[src/rtl/ss_score_display_if.sv]
// Bundles the scan-select, value-load and display-drive signals of ss_score_display.
// state is a read-only debug view of the conversion FSM.
interface ss_score_display_if;
  logic [2:0]  sel;
  logic [13:0] score;
  logic [13:0] hiscore;
  logic        load;
  logic [7:0]  an;
  logic [6:0]  seg;
  logic        dp;
  logic        busy;
  logic [1:0]  state;

  modport master (output sel, score, hiscore, load,
                  input  an, seg, dp, busy, state);
  modport slave  (input  sel, score, hiscore, load,
                  output an, seg, dp, busy, state);
endinterface

[src/rtl/ss_score_display.sv]
// Two-value score display: double-dabble BCD conversion of score/hiscore and a
// registered digit driver for an 8-digit multiplexed seven-segment display.
module ss_score_display #(
  parameter bit         BLANK_EN = 1'b1,
  parameter logic [3:0] DP_DIGIT = 4'd4
) (
  input logic              clk,
  input logic              rst,
  ss_score_display_if.slave bus
);

  localparam logic [1:0] IDLE   = 2'd0;
  localparam logic [1:0] CONV   = 2'd1;
  localparam logic [1:0] COMMIT = 2'd2;

  logic [1:0]  state_q, state_d;
  logic [3:0]  cnt_q, cnt_d;
  logic [13:0] sc_bin_q, sc_bin_d, hi_bin_q, hi_bin_d;
  logic [15:0] sc_bcd_q, sc_bcd_d, hi_bcd_q, hi_bcd_d;
  logic [15:0] sc_disp_q, sc_disp_d, hi_disp_q, hi_disp_d;
  logic        pend_q, pend_d;
  logic [13:0] pend_sc_q, pend_sc_d, pend_hi_q, pend_hi_d;
  logic [7:0]  an_q, an_d;
  logic [6:0]  seg_q, seg_d;
  logic        dp_q, dp_d;
  logic [29:0] sc_step, hi_step;
  logic [15:0] grp;
  logic [3:0]  nib;
  logic [1:0]  idx;
  logic        blank;

  function automatic logic [13:0] clamp(input logic [13:0] v);
    return (v > 14'd9999) ? 14'd9999 : v;
  endfunction

  // One double-dabble iteration: add 3 to nibbles >= 5, then shift {bcd,bin} left.
  function automatic logic [29:0] dabble(input logic [15:0] bcd, input logic [13:0] bin);
    logic [15:0] t;
    t = bcd;
    for (int k = 0; k < 4; k++) begin
      if (t[4*k +: 4] >= 4'd5) t[4*k +: 4] = t[4*k +: 4] + 4'd3;
    end
    return {t[14:0], bin, 1'b0};
  endfunction

  always_comb begin
    state_d   = state_q;
    cnt_d     = cnt_q;
    sc_bin_d  = sc_bin_q;
    hi_bin_d  = hi_bin_q;
    sc_bcd_d  = sc_bcd_q;
    hi_bcd_d  = hi_bcd_q;
    sc_disp_d = sc_disp_q;
    hi_disp_d = hi_disp_q;
    pend_d    = pend_q;
    pend_sc_d = pend_sc_q;
    pend_hi_d = pend_hi_q;
    sc_step   = dabble(sc_bcd_q, sc_bin_q);
    hi_step   = dabble(hi_bcd_q, hi_bin_q);
    case (state_q)
      IDLE: begin
        if (bus.load) begin
          sc_bin_d = clamp(bus.score);
          hi_bin_d = clamp(bus.hiscore);
          sc_bcd_d = '0;
          hi_bcd_d = '0;
          cnt_d    = '0;
          state_d  = CONV;
        end
      end
      CONV: begin
        {sc_bcd_d, sc_bin_d} = sc_step;
        {hi_bcd_d, hi_bin_d} = hi_step;
        cnt_d = cnt_q + 4'd1;
        if (cnt_q == 4'd13) state_d = COMMIT;
        if (bus.load) begin
          pend_d    = 1'b1;
          pend_sc_d = clamp(bus.score);
          pend_hi_d = clamp(bus.hiscore);
        end
      end
      COMMIT: begin
        sc_disp_d = sc_bcd_q;
        hi_disp_d = hi_bcd_q;
        // A load arriving in this very cycle is newer than any shadowed one.
        if (bus.load || pend_q) begin
          pend_d   = 1'b0;
          sc_bin_d = bus.load ? clamp(bus.score)   : pend_sc_q;
          hi_bin_d = bus.load ? clamp(bus.hiscore) : pend_hi_q;
          sc_bcd_d = '0;
          hi_bcd_d = '0;
          cnt_d    = '0;
          state_d  = CONV;
        end else begin
          state_d = IDLE;
        end
      end
      default: state_d = IDLE;
    endcase
  end

  always_comb begin
    idx   = bus.sel[1:0];
    grp   = bus.sel[2] ? hi_disp_q : sc_disp_q;
    nib   = grp[{idx, 2'b00} +: 4];
    blank = BLANK_EN && (idx != 2'd0);
    for (int k = 0; k < 4; k++) begin
      if ((2'(k) >= idx) && (grp[4*k +: 4] != 4'd0)) blank = 1'b0;
    end
    case (nib)
      4'd0:    seg_d = 7'b1000000;
      4'd1:    seg_d = 7'b1111001;
      4'd2:    seg_d = 7'b0100100;
      4'd3:    seg_d = 7'b0110000;
      4'd4:    seg_d = 7'b0011001;
      4'd5:    seg_d = 7'b0010010;
      4'd6:    seg_d = 7'b0000010;
      4'd7:    seg_d = 7'b1111000;
      4'd8:    seg_d = 7'b0000000;
      4'd9:    seg_d = 7'b0010000;
      default: seg_d = 7'h7F;
    endcase
    an_d = ~(8'd1 << bus.sel);
    if (blank) begin
      an_d  = 8'hFF;
      seg_d = 7'h7F;
    end
    dp_d = !(({1'b0, bus.sel} == DP_DIGIT) && !blank);
  end

  always_ff @(posedge clk) begin
    if (rst) begin
      state_q   <= IDLE;
      cnt_q     <= '0;
      sc_bin_q  <= '0;
      hi_bin_q  <= '0;
      sc_bcd_q  <= '0;
      hi_bcd_q  <= '0;
      sc_disp_q <= '0;
      hi_disp_q <= '0;
      pend_q    <= 1'b0;
      pend_sc_q <= '0;
      pend_hi_q <= '0;
      an_q      <= 8'hFF;
      seg_q     <= 7'h7F;
      dp_q      <= 1'b1;
    end else begin
      state_q   <= state_d;
      cnt_q     <= cnt_d;
      sc_bin_q  <= sc_bin_d;
      hi_bin_q  <= hi_bin_d;
      sc_bcd_q  <= sc_bcd_d;
      hi_bcd_q  <= hi_bcd_d;
      sc_disp_q <= sc_disp_d;
      hi_disp_q <= hi_disp_d;
      pend_q    <= pend_d;
      pend_sc_q <= pend_sc_d;
      pend_hi_q <= pend_hi_d;
      an_q      <= an_d;
      seg_q     <= seg_d;
      dp_q      <= dp_d;
    end
  end

  assign bus.an    = an_q;
  assign bus.seg   = seg_q;
  assign bus.dp    = dp_q;
  assign bus.busy  = (state_q != IDLE);
  assign bus.state = state_q;

endmodule

[src/flat_wrapper.sv]
// flat-port wrapper written by rule: the top's interface ports become plain ports
module ss_score_display_flat 
#(
  parameter bit         BLANK_EN = 1'b1,
  parameter logic [3:0] DP_DIGIT = 4'd4
)
  (clk, rst, bus_sel, bus_score, bus_hiscore, bus_load, bus_an, bus_seg, bus_dp, bus_busy, bus_state);
  ss_score_display_if bus_i ();
  input logic clk;
  input logic rst;
  input wire logic [$bits(bus_i.sel)-1:0] bus_sel;
  input wire logic [$bits(bus_i.score)-1:0] bus_score;
  input wire logic [$bits(bus_i.hiscore)-1:0] bus_hiscore;
  input wire logic [$bits(bus_i.load)-1:0] bus_load;
  output wire logic [$bits(bus_i.an)-1:0] bus_an;
  output wire logic [$bits(bus_i.seg)-1:0] bus_seg;
  output wire logic [$bits(bus_i.dp)-1:0] bus_dp;
  output wire logic [$bits(bus_i.busy)-1:0] bus_busy;
  output wire logic [$bits(bus_i.state)-1:0] bus_state;
  assign bus_i.sel = bus_sel;
  assign bus_i.score = bus_score;
  assign bus_i.hiscore = bus_hiscore;
  assign bus_i.load = bus_load;
  assign bus_an = bus_i.an;
  assign bus_seg = bus_i.seg;
  assign bus_dp = bus_i.dp;
  assign bus_busy = bus_i.busy;
  assign bus_state = bus_i.state;
  ss_score_display #(.BLANK_EN(BLANK_EN), .DP_DIGIT(DP_DIGIT)) u_core (.clk(clk), .rst(rst), .bus(bus_i));
endmodule
[config.mk]
export PLATFORM = asap7
export DESIGN_NAME = ss_score_display_flat
export DESIGN_NICKNAME = d
export VERILOG_FILES = /design/src/rtl/ss_score_display_if.sv /design/src/rtl/ss_score_display.sv /design/src/flat_wrapper.sv
export SDC_FILE = /design/constraint.sdc
export NUM_CORES = 1
export LEC_CHECK = 0
export ABC_AREA = 1
export BUFFER_PORTS_ARGS = -buffer_cell BUFx2_ASAP7_75t_R
export CORE_UTILIZATION = 55
export CORNER = BC
export DETAILED_ROUTE_END_ITERATION = 6
export PLACE_DENSITY = 0.78
export RECOVER_POWER = 100
export SYNTH_ARGS = -nofsm -noshare
export SYNTH_HDL_FRONTEND = slang
export SYNTH_SLANG_ARGS = --single-unit
[constraint.sdc]
# times in ps, capacitances in fF
create_clock -name clk -period 225 [get_ports clk]
set_clock_uncertainty 20 [all_clocks]
set_input_delay 67.5 -clock clk [delete_from_list [all_inputs] [get_ports clk]]
set_output_delay 67.5 -clock clk [all_outputs]
set_load 1 [all_outputs]
# == After elaboration in Yosys (flattened, before gate mapping) ==
# Memory sizes are Yosys's and may differ from the RTL's. A register that Yosys moved wholly into a read port is not among the register bits.
# Index checks and enable logic that the tools add are counted.
# totals
memories,1
ff_bits,136
mem_bits_ro,112
inputBits,34
out_inout_bits,19
# op_classes
muxes,37
n_eq_ne,8
n_shift,2
bitwise_logic,1
n_reduce_logical,20
magnitude_cmp,13
addsub,9
# mem_list
memory,depth,word_bits,rd,rd_clocked_by_memory_dff,write_ports,line,rtl
(name not given),16,7,1,1,0,ss_score_display.sv:110,case (nib)
# op_table
cell,n
$mux W14,8
$pmux W16 S3,2
$pmux W14 S3,2
$mux W16,3
$ge A4 B3 Y1 const B,8
$mux W4,8
$gt A14 B14 Y1 const B,2
$add A4 B2 Y4 const B,6
$reduce_bool A4 Y1,4
$shiftx A16 B5 Y4,1
$pmux W4 S3,1
$not A8 Y8,1
$shl A1 B3 Y8 const A,1
$mux W1,7
$add A3 B2 Y3 const B,2
$mux W3,2
$pmux W2 S3,1
$reduce_and A3 Y1,2
$reduce_bool A2 Y1,3
$add A4 B1 Y4 const B,1
$eq A4 B4 Y1 const B,1
$ge A1 B2 Y1 const A,2
$logic_and A1 B1 Y1,4
$mux W2,2
other kinds (13),16

# == Longest topological paths before layout ==
# depth
depth_word,10
depth_mapped,12
depth_no_buf,10

# == Least setup slack after synthesis ==
# OpenSTA, ideal clock, no wires.
# synth_timing
path_kind,in2reg
startpoint,in bus_sel[1]
endpoint,"reg u_core.seg_q[6], in the netlist u_core.bus.seg[6]"
path_stages,9
slack_ps,-17.6
path_buffers,1
t_required_ps,190.9
arrival_time_ps,208.5
path_cell_list,BUFx3 > INVx2 > NOR2x1 > OAI21x1 > OAI21x1 > NOR2x1 > AOI21x1 > NOR2x2 > NAND3x1
# synth_between
elab_chain_len,7
word_cells_on_any_way,13
cone_classes,order compare (3); shift (1); mux (4); reduce/logical (5)
# synth_rtl
item,line,rtl
"start, declared",flat_wrapper.sv:11,input wire logic [$bits(bus_i.sel)-1:0] bus_sel;
$ge A1 B2 Y1,ss_score_display.sv:108,if ((2'(k) >= idx) && (grp[4*k +: 4] != 4'd0)) blank = 1'b0;
$logic_and A1 B1 Y1,ss_score_display.sv:108,
$mux W1 (4 in series),ss_score_display.sv:108,
$reduce_or A2 Y1 (no source line),--,
"end, declared",ss_score_display.sv:24,"logic [6:0] seg_q, seg_d;"
# Several ways; a longest one is shown, not always the timed one.
# A chain may end at the register's enable or synchronous reset.

# == Worst setup path after layout ==
# layout_timing
startpoint,"reg u_core.state_q[0], in the netlist u_core.bus.state[0]"
endpoint,out bus_busy
# layout_between
elab_chain_len,1
# layout_rtl
item,line,rtl
"start, declared",ss_score_display.sv:16,"logic [1:0] state_q, state_d;"
"start signal, assigned",ss_score_display.sv:148,state_q <= state_d;
$reduce_bool A2 Y1,ss_score_display.sv:168,assign bus.busy = (state_q != IDLE);
"end, declared",flat_wrapper.sv:18,output wire logic [$bits(bus_i.busy)-1:0] bus_busy;
# No other way between the ends.

==> summary.txt <==
Run status: complete, but fails checks
Violations in the final reports: negative setup slack
End of the worst register-to-register path: u_core.hi_bin_q[13]
Number of cells after detailed placement: 1,076
Register area share after synthesis: 37.6%
Post-route DRC violation count: 0
Buffers from clock root to sink, at most: 2
Hold/Removal Path Class: in2reg
Total negative slack for setup checks: -4.27 ps
Final total power: 0.00289 W
Synthesis Warnings: 1
Number of hold-slack violations in the final timing report: 0
Biggest area contributors in the synthesized netlist: DFFHQNx1_ASAP7_75t_R, AOI21x1_ASAP7_75t_R, AO21x1_ASAP7_75t_R, NAND2x1_ASAP7_75t_R, NOR2x1_ASAP7_75t_R
Drt total wl: 1980 um
Clock root buffer master: BUFx4_ASAP7_75t_R
Fmax: 4380 MHz
GPL Wtd Cong: 0.583
Die height: 16.2 um
Slew at the pin closest to its max-slew limit: 217 ps
CP endpoint: bus_busy
Tcrit/Tclk final: 101%
Initial core utilization: 55.8%
PD cells: 22,300 nW/um2
Worst Setup Path Type: reg2out
Fraction of final layout cells with drive strength greater than 1: 29.6%
Net total in the final layout: 1,032
CTS buffer count: 17
Synthesis-to-layout area growth: 17.2%
Number of buffers inserted by port buffering: 52
Worst max-slew margin expressed relative to the limit: 32.0%
Worst skew pair latency: 62 ps
Drt pass-1 iters: 4
Area enclosed by the die boundary: 263 um2
Nets in the synthesized netlist: 923
Slew Limit Fails: 0
Per-instance average area after synthesis: 0.125 um2
Initial DRC count: 123
Footprint of the flip-flops and latches: 41.7 um2
Final setup violation count: 3
Cell with the biggest individual delay on the critical path: DFFHQNx2_ASAP7_75t_R
Required time of the critical path: 138 ps
Setup slack, reg-to-reg: -0.7 ps
Util after Layout: 65.4%
Startpoint type of the worst setup path: flip-flop
CTS tree: built
Layout fillers: 997
Largest stage delay, worst path: 51 ps
Top Family by Delay on Critical Path: flip-flops
Number of diodes: 0
Global-route wire length before repair: 3280 um
Via density per instance: 6.80
Row count: 52
Crit-path max FO: 3
Area share of the largest cell type after synthesis: 37.6%
Critical path arrival: 141 ps
IO Count: 53
Setup repair after global routing missed its margin: yes
Register clock-pin slew on the reported worst setup and hold paths: 13 ps
Die X-Extent: 16.2 um
Biggest area consumer among synthesized cells: DFFHQNx1_ASAP7_75t_R
Maximum number of pins on one net before global-route repair: 73
Netlist cell types: 32
Hold buffers post-CTS: 0
Area of combinational cells with multiple inputs: 59.5 um2
Total number of cells along the worst setup path: 2
Clock sink count: 143
Placed wire-length estimate after detailed placement: 1440 um
Reg2Reg Depth: 8
Number of H-tree branching levels: 4
Peak ir drop on the vdd network: 7.24 mV
Final period demand of the worst path: 228 ps
Worst hold slack: 11.0 ps
List of cells traversed by the critical path: NAND2x2 -> BUFx3
Antenna viol nets, final: 0
Netlist Area Pre-Place: 111 um2
M2 WL: 735 um
P_leak: 82.1 nW
Wire length on M3: 1080 um
Routed WL per cell: 1.78 um
Filler-free cell count of the finished design: 1,115
Number of flip-flops and latches in the synthesized netlist: 143
Max cap viols: 0
Setup slack of the critical path after layout: -3.10 ps
Post-Synthesis Cells: 889
Crit. End Element: output port
CORE AREA: 199 um2
Wire length on M4: 133 um
Number of global-route vias before repair: 7,182
Total number of vias: 7,579
Start point of the critical path: u_core.bus.state[0]
Overflow after GRT: 0
Startpoint of the worst register-to-register path: u_core.bus.state[0]
Count of buffer and inverter cells on the critical path: 1
Gr usage total: 9.37%
-- worst reg2reg max path, delay by kind of cell, from the launching register on --
| family | cells | stage delay, ps |
|---|---|---|
| compound gates | 2 | 33 |
| buf+inv | 3 | 50 |
| flops | 1 | 51 |
| simple gates | 3 | 69 |
-- cells in the mapped netlist (all sizes together) --
| cell | instances |
|---|---|
| OR4 | 6 |
| OAI21 | 19 |
| NAND3 | 5 |
| OAI22 | 14 |
| OA21 | 53 |
| AO32 | 23 |
| AOI22 | 1 |
| OA221 | 20 |
| XNOR2 | 1 |
| INV | 140 |
| XOR2 | 8 |
| NOR2 | 92 |
| AND2 | 10 |
| AOI21 | 76 |
| AOI211 | 4 |
| OA22 | 2 |
| NAND2 | 93 |
| OA211 | 4 |
| OR2 | 3 |
| AO21 | 97 |
| DFFHQN | 143 |
| AND3 | 24 |
| BUF | 49 |
| AO22 | 2 |
-- worst min-delay path by stage --
stage | to | start | depth (start not counted)
final | u_core.sc_bin_q[0] | bus_score[0] | 4
after global routing | u_core.sc_bin_q[0] | bus_score[0] | 4
after CTS | u_core.sc_bin_q[0] | bus_score[0] | 4
after detailed placement | u_core.hi_bcd_q[0] | u_core.hi_bin_q[13] | 1
after global placement | u_core.sc_bcd_q[0] | u_core.sc_bin_q[13] | 1
after floorplan | u_core.hi_bcd_q[0] | u_core.hi_bin_q[13] | 1
-- through the flow --
step                setup slack (ps)  area, um2
global route                   -8.33        130
CTS                            -4.80        130
finish                         -3.10        130
floorplan                      -14.4        112
global placement               -38.1        123
detailed placement             -38.3        123
-- layout make-up --
| cell class | count | share of cell area, % |
|---|---|---|
| Inverter | 140 | 4.95 |
| Multi-Input combinational cell | 557 | 45.8 |
| Timing Repair Buffer | 139 | 9.52 |
| Clock buffer | 26 | 4.94 |
| Tap cell | 104 | 2.33 |
| Clock inverter | 6 | 0.393 |
| Sequential cell | 143 | 32.1 |
-- cells by family after synthesis --
group,after synthesis,synth area share [%]
xor gates and xnor gates,9,1.30
DFF,143,37.6
buffers and inverters,189,9.36
AOI/OAI and AO/OA,315,32.7
and+or+nand+nor,233,19.1
-- layer usage --
layer	vias up	GRT usage [%]	part of all wire (%)
M6	0	0	0
M5	0	2.20	1.8
M7	-	0	0
M4	42	2.36	6.7
M2	4088	19.9	37
M1	3176	-	-
M3	273	20.7	54
-- sequential cells by signal, indices dropped and copies added (netlist names), 8 cells and up --
register,cells
u_core.bus.an,8
u_core.hi_bcd_q,16
u_core.hi_bin_q,14
u_core.hi_disp_q,16
u_core.pend_hi_q,14
u_core.pend_sc_q,14
u_core.sc_bcd_q,16
u_core.sc_bin_q,14
u_core.sc_disp_q,16
-- layout by cell type, fill, tap and decap left out, drive strengths merged, types with 19 or more instances in the layout --
master  count
AND3       24
AO21       97
AO32       23
AOI21      76
BUF       165
DFFHQN    143
INV       146
NAND2      93
NOR2       92
OA21       53
OA221      20
OAI21      19
-- report_power, final --
part	switching, W	total [W]	internal (W)
sequential	0.0000470	0.00111	0.00106
combinational	0.000287	0.000538	0.000251
clock	0.000412	0.00125	0.000835
-- timing repair --
action | in CTS | in global routing
endpoints found under the setup margin | 3 | 26
setup buffers | 8 | 2
resized for setup | 7 | 4
endpoints found under the hold margin | 0 | 0
pin swaps | 1 | 1
(Power assumes the default switching activity.)
